<file path="config.mk">
export PLATFORM = asap7
export DESIGN_NAME = sdram_host_adapter
export DESIGN_NICKNAME = d
export VERILOG_FILES = /design/src/rtl/sdram_host_adapter.sv
export SDC_FILE = /design/constraint.sdc
export NUM_CORES = 1
export LEC_CHECK = 0
export BUFFER_PORTS_ARGS = -buffer_cell BUFx3_ASAP7_75t_R
export CAP_MARGIN = 20
export CELL_PAD_IN_SITES_DETAIL_PLACEMENT = 1
export CELL_PAD_IN_SITES_GLOBAL_PLACEMENT = 2
export CORE_ASPECT_RATIO = 1.2
export CORE_MARGIN = 1.2
export CORE_UTILIZATION = 36
export CORNER = BC
export CTS_CLUSTER_DIAMETER = 5
export DETAILED_ROUTE_END_ITERATION = 10
export HOLD_SLACK_MARGIN = 6.0
export PLACE_DENSITY = 0.93
export SETUP_SLACK_MARGIN = 2.0
export SLEW_MARGIN = 10
export SYNTH_ARGS = -nofsm -noshare
export SYNTH_HDL_FRONTEND = slang
export SYNTH_SLANG_ARGS = --single-unit
export TNS_END_PERCENT = 10
</file>
<file path="constraint.sdc">
# times in ps, capacitances in fF
create_clock -name clk -period 350 [get_ports clk]
set_input_delay 17.5 -clock clk [delete_from_list [all_inputs] [get_ports clk]]
set_output_delay 17.5 -clock clk [all_outputs]
set_load 5 [all_outputs]
</file>
<file path="src/rtl/sdram_host_adapter.sv">
// Valid/ready request front end for sdram_controller: power-up wait, enable hold
// until the controller goes busy, issue timeout, and one response per request.
module sdram_host_adapter #(
  parameter int          HADDR_WIDTH      = 24,
  parameter logic [15:0] INIT_CYCLES      = 16'd200,
  parameter logic [7:0]  ISSUE_TIMEOUT    = 8'd32,
  parameter logic [1:0]  RD_CAPTURE_DELAY = 2'd1
) (
  input  logic                   clk,
  input  logic                   rst,
  input  logic                   req_valid,
  output logic                   req_ready,
  input  logic                   req_we,
  input  logic [HADDR_WIDTH-1:0] req_addr,
  input  logic [15:0]            req_wdata,
  output logic                   rsp_valid,
  output logic                   rsp_err,
  output logic [15:0]            rsp_rdata,
  output logic [HADDR_WIDTH-1:0] ctl_haddr,
  output logic [15:0]            ctl_data_input,
  output logic                   ctl_rd_enable,
  output logic                   ctl_wr_enable,
  input  logic [15:0]            ctl_data_output,
  input  logic                   ctl_busy
);

  localparam logic [2:0] S_WAIT_INIT = 3'd0;
  localparam logic [2:0] S_IDLE      = 3'd1;
  localparam logic [2:0] S_ISSUE     = 3'd2;
  localparam logic [2:0] S_BUSY      = 3'd3;
  localparam logic [2:0] S_CAPTURE   = 3'd4;

  logic [2:0]  state;
  logic [15:0] init_cnt;
  logic [7:0]  tmo_cnt;
  logic [1:0]  cap_cnt;
  logic        we_q;
  logic        handshake;
  logic        done;

  // req_ready is only ever high in IDLE, so it alone qualifies the handshake.
  always_comb begin
    handshake = req_valid & req_ready;
    done      = 1'b0;
    if (state == S_BUSY && !ctl_busy && RD_CAPTURE_DELAY == 2'd0)
      done = 1'b1;
    if (state == S_CAPTURE && cap_cnt <= 2'd1)
      done = 1'b1;
  end

  always_ff @(posedge clk) begin
    if (rst) begin
      state          <= S_WAIT_INIT;
      init_cnt       <= INIT_CYCLES;
      tmo_cnt        <= '0;
      cap_cnt        <= '0;
      we_q           <= 1'b0;
      req_ready      <= 1'b0;
      rsp_valid      <= 1'b0;
      rsp_err        <= 1'b0;
      rsp_rdata      <= '0;
      ctl_haddr      <= '0;
      ctl_data_input <= '0;
      ctl_rd_enable  <= 1'b0;
      ctl_wr_enable  <= 1'b0;
    end else begin
      rsp_valid <= 1'b0;
      rsp_err   <= 1'b0;
      case (state)
        S_WAIT_INIT: begin
          if (init_cnt <= 16'd1) begin
            init_cnt  <= '0;
            req_ready <= 1'b1;
            state     <= S_IDLE;
          end else begin
            init_cnt <= init_cnt - 16'd1;
          end
        end
        S_IDLE: begin
          req_ready <= 1'b1;
          if (handshake) begin
            ctl_haddr <= req_addr;
            if (req_we)
              ctl_data_input <= req_wdata;
            we_q          <= req_we;
            ctl_wr_enable <= req_we;
            ctl_rd_enable <= ~req_we;
            req_ready     <= 1'b0;
            tmo_cnt       <= ISSUE_TIMEOUT;
            state         <= S_ISSUE;
          end
        end
        S_ISSUE: begin
          // Busy wins over a coinciding timeout: the controller has taken the request.
          if (ctl_busy) begin
            ctl_rd_enable <= 1'b0;
            ctl_wr_enable <= 1'b0;
            state         <= S_BUSY;
          end else if (tmo_cnt <= 8'd1) begin
            tmo_cnt       <= '0;
            ctl_rd_enable <= 1'b0;
            ctl_wr_enable <= 1'b0;
            rsp_valid     <= 1'b1;
            rsp_err       <= 1'b1;
            state         <= S_IDLE;
          end else begin
            tmo_cnt <= tmo_cnt - 8'd1;
          end
        end
        S_BUSY: begin
          if (!ctl_busy && RD_CAPTURE_DELAY != 2'd0) begin
            cap_cnt <= RD_CAPTURE_DELAY;
            state   <= S_CAPTURE;
          end
        end
        S_CAPTURE: begin
          if (cap_cnt > 2'd1)
            cap_cnt <= cap_cnt - 2'd1;
        end
        default: begin
          init_cnt <= INIT_CYCLES;
          state    <= S_WAIT_INIT;
        end
      endcase

      if (done) begin
        if (!we_q)
          rsp_rdata <= ctl_data_output;
        rsp_valid <= 1'b1;
        cap_cnt   <= '0;
        state     <= S_IDLE;
      end
    end
  end

endmodule

</file>
Word-level counts from Yosys, hierarchy flattened
Index checks and enable logic that the tools add are counted.
{ "word_totals": {"regBits": 91, "in_bits": 61, "out_inout_bits": 61, "elab_cells": 86} }
{ "op_classes": {"add_sub_neg": 3, "magnitude_cmp": 4, "n_eq_ne": 15, "n_mux": 30, "bitwise": 4, "n_reduce_logical": 16} }
{ "ops": {"columns": ["op", "n"], "rows": [
  ["case mux 16 bit (2 select lines)", 1],
  ["2-to-1 mux 8 bit", 3],
  ["less-or-equal comparator 16 x 1 -> 1 bit, second input constant", 1],
  ["2-to-1 mux 16 bit", 1],
  ["case mux 8 bit (2 select lines)", 1],
  ["subtractor 16 x 1 -> 16 bit, second input constant", 1],
  ["2-to-1 mux 3 bit", 5],
  ["case mux 3 bit (5 select lines)", 1],
  ["2-to-1 mux 1 bit", 12],
  ["inequality test 3 bit, second input constant", 4],
  ["AND reduction 3 bit", 4],
  ["inequality test 2 bit, second input constant", 5],
  ["AND reduction 5 bit", 2],
  ["less-or-equal comparator 8 x 1 -> 1 bit, second input constant", 1],
  ["subtractor 8 x 1 -> 8 bit, second input constant", 1],
  ["== test 3 x 2 -> 1 bit, second input constant", 2],
  ["case mux 1 bit (2 select lines)", 3],
  ["AND reduction 2 bit", 3],
  ["nonzero test 2 bit", 3],
  ["2-to-1 mux 2 bit", 2],
  ["inequality test 4 bit, second input constant", 1],
  ["case mux 2 bit (2 select lines)", 1],
  ["OR reduction 4 bit", 1],
  ["== test 3 x 1 -> 1 bit, second input constant", 1],
  ["10 further kinds", 12]
]} }

Longest topological paths before layout
Gate-level depths: netlist (run 1).
{ "logic_depth": {"depth_word": 5, "mapped_depth": 8, "ltp_nobuf": 6} }

Worst setup path before layout (run 1)
Ideal clock, no wire load.
{ "synth_timing": {"kind": "register -> register", "from": "register init_cnt[4]", "to": "register state[0]", "setup_time_ps": 15.1, "arrival_time_ps": 208.8, "required_time_ps": 334.9, "setup_slack_ps": 126.2, "path_stages_with_launch": 8, "path_buffers": 1, "period_less_slack_ps": 223.8, "path_cell_list": "DFFHQNx1 > AND4x2 > AND5x2 > OR2x2 > BUFx6f > AND4x2 > AND3x1 > OA21x2"} }
{ "synth_via": {"elab_chain_len": 3} }
{ "synth_rtl": {"columns": ["element", "line_no", "rtl"], "rows": [
  ["start, declared", "34", "logic [15:0] init_cnt;"],
  ["start signal, assigned", "76", "init_cnt <= init_cnt - 16'd1;"],
  ["less-or-equal comparator 16 x 1 -> 1 bit", "71", "if (init_cnt <= 16'd1) begin"],
  ["inequality test 3 bit (no source line)", null, null],
  ["AND reduction 5 bit (no source line)", null, null],
  ["end signal, assigned", "74", "state <= S_IDLE;"],
  ["end signal, assigned", "90", "state <= S_ISSUE;"],
  ["end signal, assigned", "98", "state <= S_BUSY;"],
  ["end, declared", "33", "logic [2:0] state;"]
]} }
Every way passes these cells.
A chain may end at the register's enable or synchronous reset.

Final worst setup path (run 1)
{ "layout_timing": {"from": "register state[1]", "to": "register rsp_rdata[5]"} }
{ "layout_via": {"elab_chain_len": 4} }
{ "layout_rtl": {"columns": ["element", "line_no", "rtl"], "rows": [
  ["start signal, assigned", "53", "state <= S_WAIT_INIT;"],
  ["start signal, assigned", "74", null],
  ["start signal, assigned", "90", null],
  ["== test 3 bit", "47", "if (state == S_CAPTURE && cap_cnt <= 2'd1)"],
  ["logical AND 1 bit", "47", null],
  ["2-to-1 mux 1 bit", "47", null],
  ["AND reduction 2 bit (no source line)", null, null],
  ["end signal, assigned", "128", "rsp_rdata <= ctl_data_output;"],
  ["end, declared", "18", "output logic [15:0] rsp_rdata,"]
]} }
Every way passes these cells.

==> results of run 1 <==
-- layer usage --
metal  part of all wire [%]  wire length (um)  vias up
M1                        -                 -     1941
M2                       39               619     2691
M3                       50               796      238
M4                      6.5               104       71
M5                      4.3                68        0
M6                        0                 0        0
M7                        0                 0        -
-- worst max-delay path, stage by stage, from the launching register on --
cell      delay (ps)
DFFHQNx1          62
NAND2x1           28
NOR2x1            19
AND2x2            37
NAND2x1           52
OA211x2           33
-- through the flow --
stage	std cells	setup WS (ps)	hold WS, ps	total power (W)
6_report	767	101.9	7.167	0.0007043
4_1_cts	765	105.2	6.189	0.0007070
3_3_place_gp	655	109.1	38.10	0.0004659
5_1_grt	767	92.58	5.359	0.0007212
3_5_place_dp	655	103.9	38.38	0.0004666
2_1_floorplan	458	126.2	24.07	0.0004442
-- power by group --
part	internal [W]	total (W)	switching, W	leakage (nW)
combinational	0.0000490	0.0000751	0.0000261	41.0
clock	0.0000793	0.000228	0.000149	1.20
sequential	0.000396	0.000401	0.00000520	14.9
-- logic make-up (layout without fill, tap and decap cells) --
kind of cell,after synthesis,after routing,share of synthesized area (%)
compound gates,140,140,25.60
xor+xnor,8,8,2.185
buf+inv,111,318,9.933
flops,91,91,45.19
simple gates,108,108,17.08
-- placed cells by master, fill, tap and decap left out --
| master | n |
|---|---|
| XNOR2x2 | 8 |
| AO221x1 | 3 |
| BUFx3 | 124 |
| AO32x1 | 2 |
| AOI21x1 | 9 |
| OR2x2 | 28 |
| OR4x1 | 2 |
| NAND2x1 | 6 |
| NOR2x1 | 10 |
| OR5x1 | 1 |
| OA211x2 | 60 |
| INVx5 | 4 |
| AO21x1 | 42 |
| OAI21x1 | 7 |
| INVx2 | 2 |
| BUFx4 | 9 |
| AND4x2 | 5 |
| CKINVDCx5p33 | 1 |
| AND4x1 | 6 |
| OAI22x1 | 2 |
| BUFx2 | 97 |
| DFFHQNx1 | 91 |
| NAND3x1 | 1 |
| AND3x1 | 18 |
| OA21x2 | 15 |
| AND2x2 | 22 |
| OR3x1 | 7 |
| AND5x2 | 1 |
| OR3x2 | 1 |
| INVx1 | 80 |
| INVx3 | 1 |
-- final cells by class --
cell class | instances | area share (%)
clock buffer | 10 | 1.253
clock inverter | 6 | 1.014
inverter | 82 | 4.571
multi-input combinational | 256 | 33.30
sequential | 91 | 33.54
tap | 102 | 3.760
timing repair buffer | 220 | 22.56
-- registers in the layout (all words and copies together) (netlist names) --
name / count
ctl_haddr: 24
ctl_data_input: 16
init_cnt: 16
rsp_rdata: 16
tmo_cnt: 8
state: 3
cap_cnt: 2
ctl_rd_enable: 1
ctl_wr_enable: 1
req_ready: 1
rsp_err: 1
rsp_valid: 1
we_q: 1
-- path summary, 6_finish.rpt --
check	slack, ps	end
setup / recovery	102	rsp_rdata[5]$_SDFFE_PP0P_
hold / removal	7	state[2]$_SDFFE_PP0P_
setup reg to reg	102	rsp_rdata[5]$_SDFFE_PP0P_
hold reg to reg	43	tmo_cnt[7]$_SDFFE_PP0P_
==> impl_metrics.csv, run 1 <==
group,metric,value,unit
detailed_routing,post_drt_wl_per_cell,2.072,um
finish,drive_gt1_share,56.84,%
floorplanning,num_io_pins,122,
place,globalplace.congestion,0.5484,
cts,clk_path_buf_depth,2,
cts,clock_sinks,91,
synthesis,syn-cell-area,58.71,um2
setup_path,startpoint,"state[1]$_SDFFE_PP0P_",
synthesis,yosys.area.top_type,"DFFHQNx1",
global_route,gr-total-overflow,0,
synthesis,yosys-top-cells-area,"DFFHQNx1 (45%), OA211x2 (12%), AO21x1 (6.3%)",
timing,min_period,248.1,ps
place,portBuffers,121,
synthesis,synth-seq-cells,91,
place,postPlaceCellArea,70.32,um2
timing,slew_viol_final,0,
global_route,use_m3,17.75,%
power,peakVddDrop,0.003378,V
cts,clkSlewWorstSetupHoldPaths,22,ps
setup_path,cp.required,391,ps
global_route,grt_pass1_vias,4906,
global_route,grt_util_m2,17.95,%
detailed_routing,totalWireLength,1589,um
cts,cts_setup_buffers,0,
global_route,grt_max_degree,44,
timing,finalSetupViolations,0,
cts,holdBufCountCts,94,
synthesis,seq_area_frac_synth,45.19,%
synthesis,ys.flop_type,"DFFHQNx1",
floorplanning,die_area,230.4,um2
global_route,m4_usage,1.817,%
timing,hold_viol,0,
floorplanning,start_util,36.73,%
detailed_routing,drt.antenna.violating_nets,0,
cts,post_cts_resized,0,
finish,post-route-cell-area,79.11,um2
finish,filler_cell_count,1132,
detailed_routing,via_per_inst,6.442,
detailed_routing,initialDrtViolationCount,63,
worst_hold_path,hold_depth,4,
flow_run,maxCapViolations,0,
cts,htreeDepth,3,
timing,fmax,4031,MHz
power,p_leak,57.10,nW
cts,cts_buffers,9,
detailed_routing,drtPass1Iterations,4,
timing,slew_headroom,63.48,%
finish,n_antenna_cell,0,
synthesis,synth_top_area_share,45.19,%
synthesis,async_flop_share,0,%
global_route,gr-max-usage-layer,"M2",
global_route,grt_pass1_wl,2456,um
setup_path,r2r_start,"state[1]$_SDFFE_PP0P_",
synthesis,synthCells,458,
finish,synthToLayoutAreaGrowth,34.74,%
setup_path,crit_fanout,19,
synthesis,synth_common_cells,"DFFHQNx1 (91), INVx1 (80), OA211x2 (60)",
timing,rsz0062_at_grt,"no",
timing,tightest_slew,116.9,ps
finish,regArea,26.54,um2
setup_path,start_kind,"flop",
finish,multi_input_area,26.35,um2
floorplanning,die_height,16.39,um
global_route,track_usage,8.288,%
detailed_routing,drc_errors,0,
worst_hold_path,holdCritPathClass,"primary input to flop",
cts,cts-root-buf,"BUFx4",
synthesis,ys_warn_count,1,
worst_hold_path,hp-start,"ctl_busy",
cts,insertion_delay,50,ps
timing,period_share,70.89,%
synthesis,yosys.cell_count.top_type,"DFFHQNx1",
timing,clock_skew,4.334,ps
synthesis,synthDistinctLibCells,28,
detailed_routing,vias,4941,
place,hpwl,1048,um
floorplanning,die_w,14.06,um
run_status,status,"complete, no violations",
synthesis,synth_nets,519,
setup_path,end_kind,"flop",
finish,fin_nets,721,
floorplanning,core_area,159.9,um2
setup_path,critPathArrivalTime,289,ps
finish,final_util,49.48,%
setup_path,worst-setup-path-type,"flop to flop",
timing,final.setup.tns,0,ps
cts,tritoncts,"built",
synthesis,syn_area_per_cell,0.1282,um2
power,power_density,8903,nW/um2
setup_path,r2r_cells,5,
floorplanning,num_rows,51,
Note: power is estimated with default switching activity, not from simulation.
==> run 2: changes to the inputs <==
Settings changed: CORE_UTILIZATION 36 to 34, PLACE_DENSITY 0.93 to 0.89.
Clock period 350 ps to 240 ps, I/O delays scaled along.
==> run 2 against run 1 <==
Via count rose by 3.5%. Non-clock buffer count rose by 40. Clock-buffer cell count rose by 2. Register-to-register slack got worse by 90 ps. Setup slack got worse by 90 ps. Power rose by 50%. Utilization fell by 0.42 points. Fmax rose by 8.6%. Clock skew fell by 0.75 ps. Combinational power rose by 54%. Largest cell class unchanged. Largest power group unchanged.
==> impl_metrics.csv, run 2 (synthesis gave the netlist of run 1 again) <==
group,metric,value,unit
run_status,status,"complete, no violations",
setup_path,r2r_cells,7,
floorplanning,start_util,35.04,%
worst_hold_path,hold_depth,4,
power,p_sw,0.0002577,W
cts,cts_setup_buffers,0,
global_route,grt_pass1_vias,5208,
setup_path,end_kind,"flop",
cts,insertion_delay,49,ps
place,portBuffers,121,
finish,largest-register,"ctl_haddr",
power,p_leak,60.11,nW
floorplanning,die_w,14.40,um
power,power_density,12860,nW/um2
detailed_routing,drc_errors,0,
floorplanning,num_io_pins,122,
detailed_routing,drt.antenna.violating_nets,0,
cts,cts_buffers,9,
setup_path,crit_fanout,23,
finish,fin_nets,761,
cts,clock_sinks,91,
detailed_routing,totalWireLength,1719,um
detailed_routing,drtPass1Iterations,4,
power,netSwitchingFraction,24.37,%
timing,period_share,95.21,%
timing,tightest_slew,99.46,ps
global_route,grt_pass1_wl,2676,um
detailed_routing,vias,5114,
setup_path,slowest_stage,"DFFHQNx1",
power,seqPwrFrac,55.3,%
setup_path,cp.required,282,ps
cts,clkSlewWorstSetupHoldPaths,21,ps
timing,slew_viol_final,0,
timing,min_period,228.5,ps
power,power.share.clock,33.7,%
cts,tritoncts,"built",
worst_hold_path,holdCritPathClass,"primary input to flop",
power,p_int,0.0007996,W
floorplanning,die_area,241.8,um2
timing,slew_headroom,68.92,%
timing,final.setup.tns,0,ps
place,postPlaceCellArea,71.08,um2
setup_path,critPathArrivalTime,270,ps
place,dp_slack,11.33,ps
finish,largest_reg_flops,24,
finish,post-route-cell-area,82.20,um2
detailed_routing,via_per_inst,6.321,
setup_path,worst-setup-path-type,"flop to flop",
finish,stdcell_count,809,
power,share_comb_of_total_power,11.0,%
finish,n_antenna_cell,0,
global_route,gr-total-overflow,0,
global_route,track_usage,8.641,%
floorplanning,num_rows,52,
setup_path,start_kind,"flop",
finish,final_cell_mix,"BUFx3 (132), BUFx2 (129), DFFHQNx1 (91)",
floorplanning,die_height,16.80,um
finish,synthToLayoutAreaGrowth,40.00,%
place,dp_cells,665,
cts,clk_path_buf_depth,2,
cts,cts-root-buf,"BUFx4",
floorplanning,core_area,167.6,um2
timing,final.setup.worst_slack,11.49,ps
cts,htreeDepth,3,
global_route,grt_max_degree,54,
setup_path,cpPeakStageDelay,63,ps
finish,final_common_cell,"BUFx3",
place,globalplace.congestion,0.5573,
timing,hold_viol,0,
timing,fmax,4376,MHz
flow_run,maxCapViolations,0,
finish,drive_gt1_share,59.43,%
power,peakVddDrop,0.003885,V
timing,rsz0062_at_grt,"no",
setup_path,path_cells,"INVx1, OR5x1, INVx2, BUFx3, AO21x1, OA211x2, BUFx2",
detailed_routing,post_drt_wl_per_cell,2.125,um
timing,finalSetupViolations,0,
place,hpwl,1067,um
timing,clock_skew,3.582,ps
detailed_routing,initialDrtViolationCount,97,
[run 2: final timing paths]
kind	from	slack, ps	end
setup / recovery	state[1]$_SDFFE_PP0P_	11	ctl_data_input[6]$_SDFFE_PP0P_
hold / removal	req_addr[23]	9	ctl_haddr[23]$_SDFFE_PP0P_
setup reg to reg	state[1]$_SDFFE_PP0P_	11	ctl_data_input[6]$_SDFFE_PP0P_
hold reg to reg	tmo_cnt[7]$_SDFFE_PP0P_	42	tmo_cnt[7]$_SDFFE_PP0P_
[run 2: repair_timing]
action / in CTS / in global routing
hold buffers: 128 / 0
endpoints found under the hold margin: 75 / 0
gates resized for setup: 0 / 1
endpoints found under the setup margin: 0 / 5
[run 2: power groups by stage]
| stage | Sequential, W | Clock (W) | Combinational (W) |
|---|---|---|---|
| floorplan | 0.000607 | 0 | 0.0000404 |
| global placement | 0.000608 | 0 | 0.0000715 |
| detailed placement | 0.000608 | 0 | 0.0000727 |
| CTS | 0.000585 | 0.000361 | 0.000115 |
| global route | 0.000585 | 0.000378 | 0.000121 |
| finish | 0.000585 | 0.000356 | 0.000116 |
[run 2: layer usage]
layer	GRT usage [%]	wire, um
M5	2.921	74
M4	2.123	119
M2	17.72	642
M6	0	0
M7	0	0
M3	18.96	883
[run 2: cell type report]
cell class	instances	area [um2]
inverters	82	3.616
clock buffers	12	1.341
clock inverters	4	0.3937
fillers	1167	85.35
well taps	104	3.033
flip-flops and latches	91	26.54
multi-input cells	256	26.40
repair buffers	260	20.88
[run 2: metrics by stage]
stage	utilization, %	hold slack [ps]	power, W
after global placement	42.42	32.27	0.0006798
after floorplan	-	18.57	0.0006477
after global routing	49.06	6.244	0.001084
final	49.06	8.981	0.001057
after CTS	49.03	7.121	0.001061
after detailed placement	42.42	32.88	0.0006812
[run 2: critical path, delay by kind of cell (launching register included)]
kind | cells | cell delay [ps]
buffers and inverters | 4 | 75
flip-flops | 1 | 63
AO/OA/AOI/OAI | 2 | 40
AND/OR/NAND/NOR | 1 | 36
==> run 3: changes to the inputs <==
Settings changed: REMOVE_ABC_BUFFERS set to 1.
==> run 3 against run 2 <==
Clock-buffer cell count rose by 1. Fmax is 3.3% higher. Flip-flop and latch count unchanged.
==> impl_metrics.csv, run 3 (synthesis gave the netlist of run 1 again) <==
group,metric,value,unit
setup_path,crit_fanout,16,
floorplanning,die_area,241.8,um2
place,globalplace.congestion,0.5592,
power,power_density,14160,nW/um2
global_route,gr-total-overflow,0,
detailed_routing,totalWireLength,1635,um
timing,min_period,221.2,ps
setup_path,slowest_stage,"DFFHQNx1",
power,fin_total_pwr,0.001192,W
timing,slew_viol_final,0,
place,dp_slack,12.62,ps
cts,insertion_delay,50,ps
global_route,grt_pass1_wl,2501,um
cts,clk_path_buf_depth,2,
global_route,track_usage,8.022,%
timing,slew_headroom,72.27,%
finish,final_common_cell,"BUFx2",
floorplanning,die_height,16.80,um
timing,period_share,92.16,%
worst_hold_path,whs_endpoint,"ctl_haddr[21]$_SDFFE_PP0P_",
setup_path,start_kind,"flop",
worst_hold_path,holdCritPathClass,"primary input to flop",
finish,stdcell_count,817,
detailed_routing,drt.antenna.violating_nets,0,
finish,final_cell_mix,"BUFx2 (136), BUFx3 (131), DFFHQNx1 (91)",
setup_path,cp_common_cell,"NAND2x1",
finish,drive_gt1_share,59.89,%
detailed_routing,drc_errors,0,
finish,largest-register,"ctl_haddr",
worst_hold_path,hold_depth,4,
setup_path,worst-setup-path-type,"flop to flop",
place,hpwl,1038,um
setup_path,r2r_start,"state[1]$_SDFFE_PP0P_",
global_route,grt_max_degree,59,
timing,hold_viol,0,
detailed_routing,via_per_inst,6.315,
power,p_leak,62.18,nW
setup_path,startpoint,"state[1]$_SDFFE_PP0P_",
finish,fin_nets,769,
setup_path,path_cells,"NAND2x1, NOR2x1, AND2x2, NAND2x1, OA211x2, BUFx2",
place,portBuffers,121,
power,peakVddDrop,0.005458,V
place,dp_cells,665,
cts,clock_sinks,91,
finish,synthToLayoutAreaGrowth,43.36,%
setup_path,reg2reg_slack,19,ps
timing,final.setup.tns,0,ps
detailed_routing,drtPass1Iterations,4,
setup_path,r2r_end,"rsp_rdata[13]$_SDFFE_PP0P_",
floorplanning,die_w,14.40,um
timing,clock_skew,3.782,ps
timing,finalSetupViolations,0,
cts,cts_buffers,9,
run_status,status,"complete, no violations",
finish,largest_reg_flops,24,
setup_path,critPathArrivalTime,263,ps
floorplanning,start_util,35.04,%
detailed_routing,initialDrtViolationCount,88,
worst_hold_path,hp-start,"req_addr[21]",
timing,rsz0062_at_grt,"no",
timing,fmax,4521,MHz
finish,n_antenna_cell,0,
finish,filler_cell_count,1162,
cts,clkSlewWorstSetupHoldPaths,23,ps
cts,cts-root-buf,"BUFx4",
setup_path,end_kind,"flop",
setup_path,cp.required,282,ps
flow_run,maxCapViolations,0,
setup_path,r2r_cells,6,
setup_path,cpPeakStageDelay,52,ps
timing,tightest_slew,88.74,ps
floorplanning,num_rows,52,
timing,final.setup.worst_slack,18.83,ps
global_route,grt_pass1_vias,5143,
detailed_routing,vias,5159,
detailed_routing,post_drt_wl_per_cell,2.001,um
cts,tritoncts,"built",
floorplanning,num_io_pins,122,
floorplanning,core_area,167.6,um2
cts,htreeDepth,3,
-- run 3: critical path, delay by kind of cell (launching register included) --
family	cells	cell delay (ps)
AOI/OAI and AO/OA	1	32
buffers and inverters	1	13
DFF	1	52
and+or+nand+nor	4	113
-- run 3: worst max-delay path by stage --
stage	endpoint	slack, ps
6_report	rsp_rdata[13]$_SDFFE_PP0P_	19
5_1_grt	rsp_rdata[13]$_SDFFE_PP0P_	11
4_1_cts	ctl_data_input[8]$_SDFFE_PP0P_	5
3_5_place_dp	ctl_data_input[8]$_SDFFE_PP0P_	13
3_3_place_gp	we_q$_SDFFE_PP0P_	18
2_1_floorplan	ctl_data_input[0]$_SDFFE_PP0P_	-69
-- run 3: stage by stage --
stage	instance area (um2)	utilization, %	hold WS (ps)
2_1_floorplan	56.50	-	6.734
3_3_place_gp	71.14	42.46	31.07
3_5_place_dp	71.14	42.46	31.51
4_1_cts	83.53	49.85	6.429
5_1_grt	84.17	50.23	6.386
6_report	84.17	50.23	8.983
-- run 3: routing by layer --
metal | share of wire [%] | global-route usage [%] | wire, um | vias to the layer above
M7 | 0 | 0 | 0 | -
M3 | 50 | 17.12 | 818 | 268
M2 | 40 | 16.98 | 654 | 2782
M4 | 5.5 | 1.588 | 90 | 72
M6 | 0 | 0 | 0 | 0
M5 | 4.3 | 3.158 | 71 | 0
M1 | - | - | - | 2037
-- run 3: final cells by class --
type                    count  area (um2)  area share, %
well taps                 104       3.033          3.603
flip-flops and latches     91       26.54          31.53
clock buffers              13       2.347          2.789
repair buffers            268       21.52          25.57
inverters                  82       3.616          4.296
clock inverters             3      0.7144         0.8488
multi-input cells         256       26.40          31.37
-- run 3: timing repair --
item	in CTS	in global routing
endpoints found under the hold margin	75	8
setup endpoints to repair	0	16
setup buffers	0	0
hold buffers	128	8
resized for setup	0	1
-- run 3: power breakdown --
group          switching [W]  internal (W)
registers         0.00000765      0.000577
clock network       0.000219      0.000276
logic              0.0000387     0.0000734
